### config.mk
export PLATFORM = asap7
export DESIGN_NAME = agg
export DESIGN_NICKNAME = d
export VERILOG_FILES = /design/src/rtl/agg_pkg.sv /design/src/rtl/agg_sat_add.sv /design/src/rtl/agg.sv
export SDC_FILE = /design/constraint.sdc
export NUM_CORES = 1
export LEC_CHECK = 0
export ABC_AREA = 1
export BUFFER_PORTS_ARGS = -buffer_cell BUFx2_ASAP7_75t_R
export CORE_MARGIN = 1
export CORE_UTILIZATION = 50
export CORNER = WC
export CTS_CLUSTER_DIAMETER = 40
export DETAILED_ROUTE_END_ITERATION = 16
export PLACE_DENSITY = 0.76
export SYNTH_ARGS = -nofsm -noshare
export SYNTH_HDL_FRONTEND = slang
export SYNTH_HIERARCHICAL = 1
export SYNTH_MINIMUM_KEEP_SIZE = 0
export SYNTH_SLANG_ARGS = --single-unit
### constraint.sdc
# times in ps, capacitances in fF
create_clock -name clk -period 700 [get_ports clk]
set_clock_uncertainty 20 [all_clocks]
set_input_delay 35 -clock clk [delete_from_list [all_inputs] [get_ports clk]]
set_output_delay 35 -clock clk [all_outputs]
set_load 3 [all_outputs]
### src/rtl/agg_pkg.sv
// Shared defaults and helpers for the windowed saturating aggregator.
package agg_pkg;

  localparam int unsigned AGG_WIDTH_DEF  = 12;
  localparam int unsigned AGG_LEN_DEF    = 4;
  localparam int unsigned ACT_THRESH_DEF = 2048;

  // Window counter width: ceil(log2(len + 1)).
  function automatic int unsigned cnt_width(input int unsigned len);
    return $clog2(len + 1);
  endfunction

endpackage

### src/rtl/agg_sat_add.sv
// Combinational unsigned adder that clamps to all-ones instead of wrapping.
module agg_sat_add #(
  parameter int unsigned width = 12
) (
  input  logic [width-1:0] a,
  input  logic [width-1:0] b,
  output logic [width-1:0] sum
);

  logic [width:0] w_full;

  always_comb begin
    w_full = {1'b0, a} + {1'b0, b};
    sum    = w_full[width] ? {width{1'b1}} : w_full[width-1:0];
  end

endmodule

### src/rtl/agg.sv
// Sums agg_len consecutive samples with saturation and publishes the window sum
// plus a threshold flag on the edge that captures the window's last sample.
module agg
  import agg_pkg::*;
#(
  parameter int unsigned agg_width  = AGG_WIDTH_DEF,
  parameter int unsigned agg_len    = AGG_LEN_DEF,
  parameter int unsigned act_thresh = ACT_THRESH_DEF
) (
  input  logic                 clk,
  input  logic                 rst,
  input  logic [agg_width-1:0] agg_in,
  output logic [agg_width-1:0] agg_out2alu,
  output logic                 agg_out_acted
);

  localparam int unsigned CntW = cnt_width(agg_len);
  localparam logic [agg_width-1:0] Thresh  = agg_width'(act_thresh);
  localparam logic [CntW-1:0]      LastCnt = CntW'(agg_len - 1);

  logic [agg_width-1:0] r_acc;
  logic [CntW-1:0]      r_cnt;
  logic [agg_width-1:0] r_out;
  logic                 r_act;
  logic [agg_width-1:0] w_sum;
  logic                 w_last;

  agg_sat_add #(
    .width (agg_width)
  ) u_sat_add (
    .a   (r_acc),
    .b   (agg_in),
    .sum (w_sum)
  );

  assign w_last = (r_cnt == LastCnt);

  always_ff @(posedge clk or posedge rst) begin
    if (rst) begin
      r_acc <= '0;
      r_cnt <= '0;
      r_out <= '0;
      r_act <= 1'b0;
    end else if (w_last) begin
      // Window closes: publish and restart with no idle cycle.
      r_acc <= '0;
      r_cnt <= '0;
      r_out <= w_sum;
      r_act <= (w_sum >= Thresh);
    end else begin
      r_acc <= w_sum;
      r_cnt <= r_cnt + CntW'(1);
    end
  end

  assign agg_out2alu   = r_out;
  assign agg_out_acted = r_act;

endmodule

==> results.md, run 1 <==
* DR vias/cell at ~5.7
* Synthesized area per cell at ~0.14 sq um
* Max-cap violation count at 0
* Status: completed
* Multi-input logic area at around 18 sq um
* Grt ovf at 0
* Clock tree from TritonCTS: built
* Drt first pass iters at 3
* Reg2reg setup slack at around 120 ps
* CP max stage delay at roughly 100 ps
* CTS buffer count at 3
* Avg WL per Cell at roughly 1.4 microns
* Most common cell after layout, fill and taps aside: INVx1
* P&R area growth vs syn at 12.0%
* Fillers at ~380
* Post-CTS setup buffer count at 0
* Clock Sinks at 27
* Die X at ~10 microns
* Overall global routing resource usage at under 10%
* Slowest-stage cell, CP: DFFASRHQNx1
* Final Wtd Congestion at approximately 0.53
* F_max at roughly 1.7 GHz
* TNS Setup at 0 ps
* Max VDD drop at 899 uV
* Final setup viols at 0
* Synth cell types at 33
* Critical R2R Launch: r_acc[0]$_DFF_PP0_
* Crit end category: flop
* CP max FO at 11
* CTS clk-pin slew, worst paths at about 74 ps
* Leak at 366 nW
* Synth Instances at between 200 and 250
* Worst slew pin tran at between 200 and 300 ps
* Htree depth at 1
* N_diodes at 0
* Post-DP HPWL at 398 microns
* Final wirelength at around 480 microns
* Clock latency on the worst-skew pair at roughly 80 ps
* Power density over cell area at roughly 2800 nW/um^2
* Largest net degree at the start of global routing at 28
* Rel. slew slack at roughly 18%
* CP Data Arrival Time at between 600 and 700 ps
* Die Ht at a little over 10 microns
* Syn Std Cell Area at 32.9 sq um
* Critical path data required time at 731 ps
* # rows at 29
* Final Hold Fails at 0
* Post-DRT Antenna Nets at 0
* Drt drc at 0
* Nets at 303
* Share of cells above drive strength 1 at between 30% and 40%
* IO buf count at 26
* Post-Route Utilization at 58.5%
* Initial DRC count at 22
* Post-CTS Hold Buffers at 2
* Die ar. at around 100 sq um
* Sequential cell area at slightly above 10 sq um
* Core Area at 63.0 sq um
* Most frequent cells in the layout: 37 x INVx1, 33 x BUFx2, 29 x OAI21x1
* Starting density of the core at a little over half
* Worst Reg-to-Reg Cells at 9
* Root buffer cell: BUFx2
* Cts repair resizes at 0
* RSZ-0062 raised after global routing: no
* Ports at 27
* Vias in the first global route at 1917
* Hold WC Path Type: in2async
* CP cell instances: INVx1, NAND2x1, FAx1, AOI21x1, OAI21x1, AOI21x1, NAND2x1, NAND3x1, NAND2x2
* First-pass GRT wire length at between 800 and 900 microns
* Vias at between 1500 and 2000
* Ys Warns at 33
* Slew Limit Fails at 0
* Register area share after synthesis at a little under a third
* Clk buf depth at 2
* Startpoint types: flop
* FF-to-FF End: agg_out2alu[0]$_DFFE_PP0P_
* Final clock period utilization by the worst path at between 80% and 90%
* Crit path time final at roughly 580 ps
* #FFs+latches synth at 27
* Critical path type: reg2reg
registers in the layout, summed over array words and instances, names as in the netlist:
register and count:
agg_out2alu 12, r_acc 12, r_cnt 3
cell type report:
type / instances / area share, %
tie cells: 27 / 3.21
clock buffers: 3 / 0.594
well taps: 58 / 4.59
flip-flops and latches: 27 / 27.8
multi-input cells: 149 / 49.2
inverters: 50 / 8.47
repair buffers: 30 / 5.94
clock inverters: 1 / 0.238
per-stage QoR:
step | cells | setup slack (ps) | area [sq um] | hold slack, ps | power (mW)
floorplan | 262 | 221 | 34.0 | 65.6 | 0.0824
global placement | 339 | 138 | 36.4 | 73.7 | 0.0898
detailed placement | 339 | 123 | 36.4 | 74.8 | 0.0901
CTS | 345 | 114 | 36.8 | 15.6 | 0.105
global route | 345 | 86.7 | 36.8 | 17.3 | 0.108
finish | 345 | 117 | 36.8 | 13.3 | 0.104
cell families after synthesis:
group	Yosys count	synth area share [%]
compound gates	60	20.7
xor+xnor	15	7.36
fa+ha+maj	3	1.42
buf+inv	59	13.7
flops	27	31.1
other cells	1	0.133
simple gates	71	25.6
report_power, final:
| group | switching [mW] | total (mW) | internal (mW) |
|---|---|---|---|
| logic | 0.0274 | 0.0484 | 0.0207 |
| registers | 0.00430 | 0.0406 | 0.0362 |
| clock network | 0.0108 | 0.0150 | 0.00413 |
metal layers:
metal | global-route usage (%) | up-vias | part of all wire, % | routed length (microns)
M7 | 0 | - | 0 | 0
M6 | 0 | 0 | 0 | 0
M5 | 1.90 | 0 | 3.4 | 16
M4 | 2.07 | 17 | 6.5 | 31
M3 | 12.4 | 68 | 50 | 237
M2 | 14.6 | 1081 | 40 | 190
M1 | - | 801 | - | -
Yosys cell counts (all sizes together):
library cell   n  area share (%)
INV           50             9.5
NAND2         29              11
OAI21         29              10
DFFASRHQN     27              31
OA21          16             5.0
NAND3         13             6.3
NOR2          13             4.0
AOI21         11             3.9
AND2          10             2.7
BUF            9             4.2
XOR2           8             3.9
XNOR2          7             3.5
MAJ            2            0.80
NOR3           2            0.98
OR3            2            0.53
AND3           1            0.27
AO21           1            0.27
AO22           1            0.40
AOI211         1            0.53
FA             1            0.62
OA211          1            0.35
OR2            1            0.27
TIEHI          1            0.13
critical path, delay by kind of cell, from the launching register on:
family | cells | cell delay (ps)
adders and majority gates | 1 | 76
AOI/OAI and AO/OA | 3 | 186
buffers and inverters | 1 | 28
and+or+nand+nor | 4 | 145
DFF | 1 | 100
worst max-delay path by stage:
stage	from	endpoint	slack (ps)	cells after the start
after global placement	r_acc[0]$_DFF_PP0_	agg_out2alu[0]$_DFFE_PP0P_	138	9
after floorplan	r_acc[0]$_DFF_PP0_	agg_out2alu[7]$_DFFE_PP0P_	221	10
after CTS	r_acc[0]$_DFF_PP0_	agg_out2alu[0]$_DFFE_PP0P_	114	9
final	r_acc[0]$_DFF_PP0_	agg_out2alu[0]$_DFFE_PP0P_	117	9
after detailed placement	r_acc[0]$_DFF_PP0_	agg_out2alu[0]$_DFFE_PP0P_	123	9
after global routing	r_acc[0]$_DFF_PP0_	agg_out2alu[0]$_DFFE_PP0P_	87	9
(Power assumes the default switching activity.)
==> run 2: changes to the inputs <==
ABC_AREA = 0   (was 1)
PLACE_DENSITY = 0.77   (was 0.76)
clock period = 550 ps   (was 700 ps; I/O delays follow)
==> results.md, run 2 <==
* Status: completed
* Crit path time final at 536 ps
* Largest area contributor in the netlist: DFFASRHQNx1
* Drt drc at 0
* Die ar. at 90.8 sq um
* Clock Sinks at 27
* Buf+Inv Stages, Crit Path at 2
* CP delay by family, top: adder cells
* Final Hold Fails at 0
* IO buf count at 26
* Hold depth at 4
* Overall global routing resource usage at 6.73%
* Final clock period utilization by the worst path at 97.5%
* #FFs+latches synth at 27
* Share of cells above drive strength 1 at roughly 48%
* Critical Path Stages at 10
* Htree depth at 1
* Ports at 27
* Post-Route Utilization at about three fifths
* Asr flop ratio synth at 100%
* Synthesized area per cell at 0.145 sq um
* Slew Limit Fails at 0
* Starting density of the core at a little over half
* Sequential cell area at 10.2 sq um
* First-pass GRT wire length at 774 microns
* Commonest cells post-synth: 27 x DFFASRHQNx1, 27 x INVx1, 25 x AO21x1, 15 x OA21x2
* DR vias/cell at between 6 and 7
* Register area share after synthesis at 36.1%
* DP Area at 32.2 sq um
* Crit end category: flop
* CP Data Arrival Time at 567 ps
* CP cell instances: INVx1, NAND2x1, FAx1, MAJx2, MAJx2, BUFx2, AO32x1, XOR2x2, OR2x4, OA21x2
* Most frequent CP cell: MAJx2
* CTS clk-pin slew, worst paths at approximately 65 ps
* Total Power at ~100 uW
* Fillers at 298
* Leak at around 330 nW
* Post-DRT Antenna Nets at 0
* Die Ht at 9.53 microns
* Initial DRC count at 41
* Ys Warns at 33
* Critical path data required time at just under 600 ps
* Hold WC Path Type: in2reg
* N_diodes at 0
* Vias in the first global route at between 1500 and 2000
* Area share of the leading cell type in the synthesized netlist at 36.1%
* Final Instance Count excl. Fillers at about 300
* Avg WL per Cell at roughly 1.5 microns
* Multi-input logic area at 15.9 sq um
* # rows at 27
* CP max FO at 4
* Most common cell after layout, fill and taps aside: BUFx2
* Vias at between 1500 and 2000
* Synth cell types at 37
* Drt first pass iters at 3
* Final wirelength at between 400 and 500 microns
* F_max at ~1.9 GHz
* Core Area at 54.3 sq um
* Post-CTS setup buffer count at 0
* Max-cap violation count at 0
* Most frequent cells in the layout: 34 x BUFx2, 27 x INVx1, 27 x DFFASRHQNx1, 27 x TIEHIx1, 24 x AO21x1
* P&R area growth vs syn at 14.9%
* Grt ovf at 0
* Worst slew pin tran at roughly 280 ps
* Setup ws final at 13.9 ps
* CP max stage delay at between 90 and 100 ps
* Die X at ~9.5 microns
* Largest net degree at the start of global routing at 25
* CTS buffer count at 3
* Syn Std Cell Area at approximately 28 sq um
* Max VDD drop at ~890 uV
* Clock latency on the worst-skew pair at roughly 75 ps
* Final setup viols at 0
* Power density over cell area at 3180 nW/um^2
* TNS Setup at 0 ps
* Main synth FF type: DFFASRHQNx1
* Synth area leaders: DFFASRHQNx1 36%, AO21x1 7.7%, XOR2x2 6.8%, AND2x4 6.2%, OA21x2 5.4%
* Nets at about 260
* Slowest-stage cell, CP: DFFASRHQNx1
* Final Hold Slack at roughly 11 ps
* Synth Instances at between 150 and 200
* Rel. slew slack at 14.1%
* RSZ-0062 raised after global routing: no
* Startpoint types: flop
* Placed cell count at about 300
* Critical path type: reg2reg
* Post-route cell area at 32.5 sq um
* Clock tree from TritonCTS: built
* Clk buf depth at 2
* Place WS at 21.2 ps
* Final Wtd Congestion at slightly above 0.5
* Post-DP HPWL at between 300 and 400 microns
* Root buffer cell: BUFx2
* Worst Reg-to-Reg Cells at 10
==> run 2: timing repair <==
action,in CTS,in global routing
hold buffers,1,0
endpoints found under the hold margin,20,0
gates resized for setup,0,1
endpoints found under the setup margin,0,2
==> run 2: path summary, 6_finish.rpt <==
check                                   startpoint                     endpoint  slack (ps)
worst max-delay path            r_acc[0]$_DFF_PP0_   agg_out2alu[6]$_DFFE_PP0P_          14
worst min-delay path                     agg_in[0]           r_acc[0]$_DFF_PP0_          11
worst max register to register  r_acc[0]$_DFF_PP0_   agg_out2alu[6]$_DFFE_PP0P_          14
worst min register to register  r_cnt[0]$_DFF_PP0_           r_cnt[0]$_DFF_PP0_          67
max in group asynchronous                      rst   agg_out2alu[1]$_DFFE_PP0P_         340
min in group asynchronous                      rst  agg_out2alu[10]$_DFFE_PP0P_          17
==> run 2: logic make-up after synthesis <==
logic type	synth area share, %
other cells	0.154
compound gates	21.9
xor+xnor	10.8
flops	36.1
fa+ha+maj	3.96
buf+inv	7.67
simple gates	19.5
==> run 2: cell type report <==
cell class	instances	area share [%]
multi-input combinational	132	48.8
clock buffer	4	0.896
timing repair buffer	30	6.72
tie	27	3.63
tap	54	4.84
inverter	27	3.63
sequential	27	31.5
==> run 2: power by group <==
group          switching (mW)  internal, mW
Combinational          0.0188        0.0242
Clock                  0.0127       0.00579
Sequential           0.000743        0.0410
Total                  0.0322        0.0710
==> run 2: layer usage <==
| layer | part of all wire, % | vias up | GRT usage (%) | wire length (microns) |
|---|---|---|---|---|
| M7 | 0 | - | 0 | 0 |
| M1 | - | 727 | - | - |
| M2 | 35 | 1010 | 13.8 | 162 |
| M3 | 54 | 69 | 14.6 | 248 |
| M4 | 7.8 | 19 | 2.53 | 36 |
| M5 | 3.2 | 0 | 1.63 | 15 |
| M6 | 0 | 0 | 0 | 0 |
==> run 2: worst reg2reg max path: cells and delay by family, from the launching register on <==
kind / cells / stage delay (ps)
AND/OR/NAND/NOR: 2 / 66
adder cells (fa/ha/maj): 3 / 138
XOR/XNOR: 1 / 50
flip-flops: 1 / 94
AO/OA/AOI/OAI: 2 / 83
buffers and inverters: 2 / 61
==> run 3: changes to the inputs <==
CORE_MARGIN = not set   (was 1)
SLEW_MARGIN = 20   (was not set)
clock period = 545 ps   (was 550 ps; I/O delays follow)
==> results.md, run 3 (synthesized netlist as in run 2, its figures left out) <==
* CP max stage delay at approximately 100 ps
* WL M4 at 38 microns
* Sequential cell area at between 10 and 15 sq um
* Startpoint types: flop
* CP Data Arrival Time at ~560 ps
* Grt ovf at 0
* Final wirelength at 462 microns
* Leak at 331 nW
* Root buffer cell: BUFx2
* Share of cells above drive strength 1 at between 40% and 50%
* Clock Sinks at 27
* Worst slew pin tran at roughly 170 ps
* Most frequent CP cell: MAJx2
* Final Instance Count excl. Fillers at roughly 300
* Reg2reg setup slack at roughly 16 ps
* Hold WC Path Type: in2async
* Post-Route Utilization at approximately three fifths
* Drt drc at 0
* Multi-input logic area at ~16 sq um
* Die Ht at around 9.5 microns
* Clock latency on the worst-skew pair at about 75 ps
* Post-DP HPWL at approximately 370 microns
* Final Wtd Congestion at between 0.5 and 0.6
* P&R area growth vs syn at 15.4%
* M3 Routed Length at between 200 and 300 microns
* Clock tree from TritonCTS: built
* Initial DRC count at 32
* DP Area at 32.2 sq um
* Rel. slew slack at a little under half
* Starting density of the core at a little over half
* Place WS at 16.0 ps
* Vias at between 1500 and 2000
* First-pass GRT wire length at ~770 microns
* Fillers at between 300 and 400
* Die ar. at a little over 90 sq um
* Final clock period utilization by the worst path at 97.0%
* TNS Setup at 0 ps
* # rows at 27
* Max VDD drop at 918 uV
* Status: completed
* DR top layer: M5
* Final Hold Fails at 0
* CTS clk-pin slew, worst paths at 64 ps
* RSZ-0062 raised after global routing: no
* IO buf count at 26
* Post-DRT Antenna Nets at 0
* Post-CTS setup buffer count at 0
* Slew Limit Fails at 0
* Drt first pass iters at 4
* DR vias/cell at ~6.0
* Largest net degree at the start of global routing at 25
* Most frequent cells in the layout: 35 x BUFx2, 27 x DFFASRHQNx1, 27 x TIEHIx1
* Critical path type: reg2reg
* Die X at 9.53 microns
* Critical path data required time at 575 ps
* Max-cap violation count at 0
* Nets at 264
* Crit path time final at 529 ps
* Vias in the first global route at 1740
* CP max FO at 4
* Placed cell count at between 200 and 300
* N_diodes at 0
* CTS buffer count at 3
* Clk buf depth at 2
* CP cell instances: INVx2, NAND2x2, FAx1, MAJx2, MAJx2, BUFx2, AO32x1, XOR2x2, OR2x4, OA21x2
* Htree depth at 1
* Setup ws final at 16.3 ps
* Post-route cell area at ~33 sq um
* M2 wire length at 154 microns
* Final setup viols at 0
* Core Area at 54.3 sq um
* Ports at 27
* F_max at approximately 1.9 GHz
* Most common cell after layout, fill and taps aside: BUFx2
* Overall global routing resource usage at under 10%
* Slowest-stage cell, CP: DFFASRHQNx1
* Power density over cell area at 3200 nW/um^2
* Crit end category: flop
* Avg WL per Cell at approximately 1.5 microns
run 3: cell count changes in the layout (fill, tap and decap cells not counted):
cell | previous run | this run
BUFx2 | 34 | 35
INVx2 | 0 | 2
INVx1 | 27 | 25
NAND2x2 | 1 | 2
NAND2x1 | 3 | 2
run 3: path summary, 6_finish.rpt:
check                      cells past startpoint                from                          end
hold / removal                                 4                 rst  agg_out2alu[10]$_DFFE_PP0P_
min in group clk                               4           agg_in[0]           r_acc[0]$_DFF_PP0_
hold reg to reg                                0  r_cnt[0]$_DFF_PP0_           r_cnt[0]$_DFF_PP0_
setup reg to reg                              10  r_acc[0]$_DFF_PP0_   agg_out2alu[6]$_DFFE_PP0P_
setup / recovery                              10  r_acc[0]$_DFF_PP0_   agg_out2alu[6]$_DFFE_PP0P_
max in group asynchronous                      5                 rst   agg_out2alu[1]$_DFFE_PP0P_
run 3: layout make-up:
cell class / instances / area share (%)
timing repair buffer: 31 / 6.91
sequential: 27 / 31.3
inverter: 27 / 3.70
tap: 54 / 4.81
multi-input combinational: 132 / 48.8
clock buffer: 4 / 0.892
tie: 27 / 3.61
run 3: timing repair:
action / in CTS / in global routing
resized for setup: 0 / 3
endpoints found under the setup margin: 0 / 11
hold endpoints to repair: 20 / 0
hold buffers: 2 / 0
run 3: metal layers:
layer / GRT usage (%) / vias to the layer above
M7: 0 / -
M3: 14.3 / 70
M5: 1.63 / 0
M1: - / 729
M6: 0 / 0
M2: 14.0 / 993
M4: 2.53 / 19
run 3: where the power goes:
part | switching [mW] | internal [mW] | leakage, nW | total [mW]
Sequential | 0.000749 | 0.0413 | 74.3 | 0.0421
Clock | 0.0126 | 0.00584 | 3.77 | 0.0185
Combinational | 0.0191 | 0.0246 | 252 | 0.0439
run 3: critical path: cells and delay by family, from the launching register on:
family	cells	cell delay [ps]
XOR/XNOR	1	50
buffers and inverters	2	60
AO/OA/AOI/OAI	2	83
flip-flops	1	100
AND/OR/NAND/NOR	2	57
adder cells (fa/ha/maj)	3	133
run 3: stage by stage:
stage | hold WS [ps] | total power, mW
after floorplan | 63.7 | 0.0807
after global placement | 69.8 | 0.0865
after detailed placement | 49.2 | 0.0870
after CTS | 3.93 | 0.105
after global routing | 1.42 | 0.109
final | 3.67 | 0.105
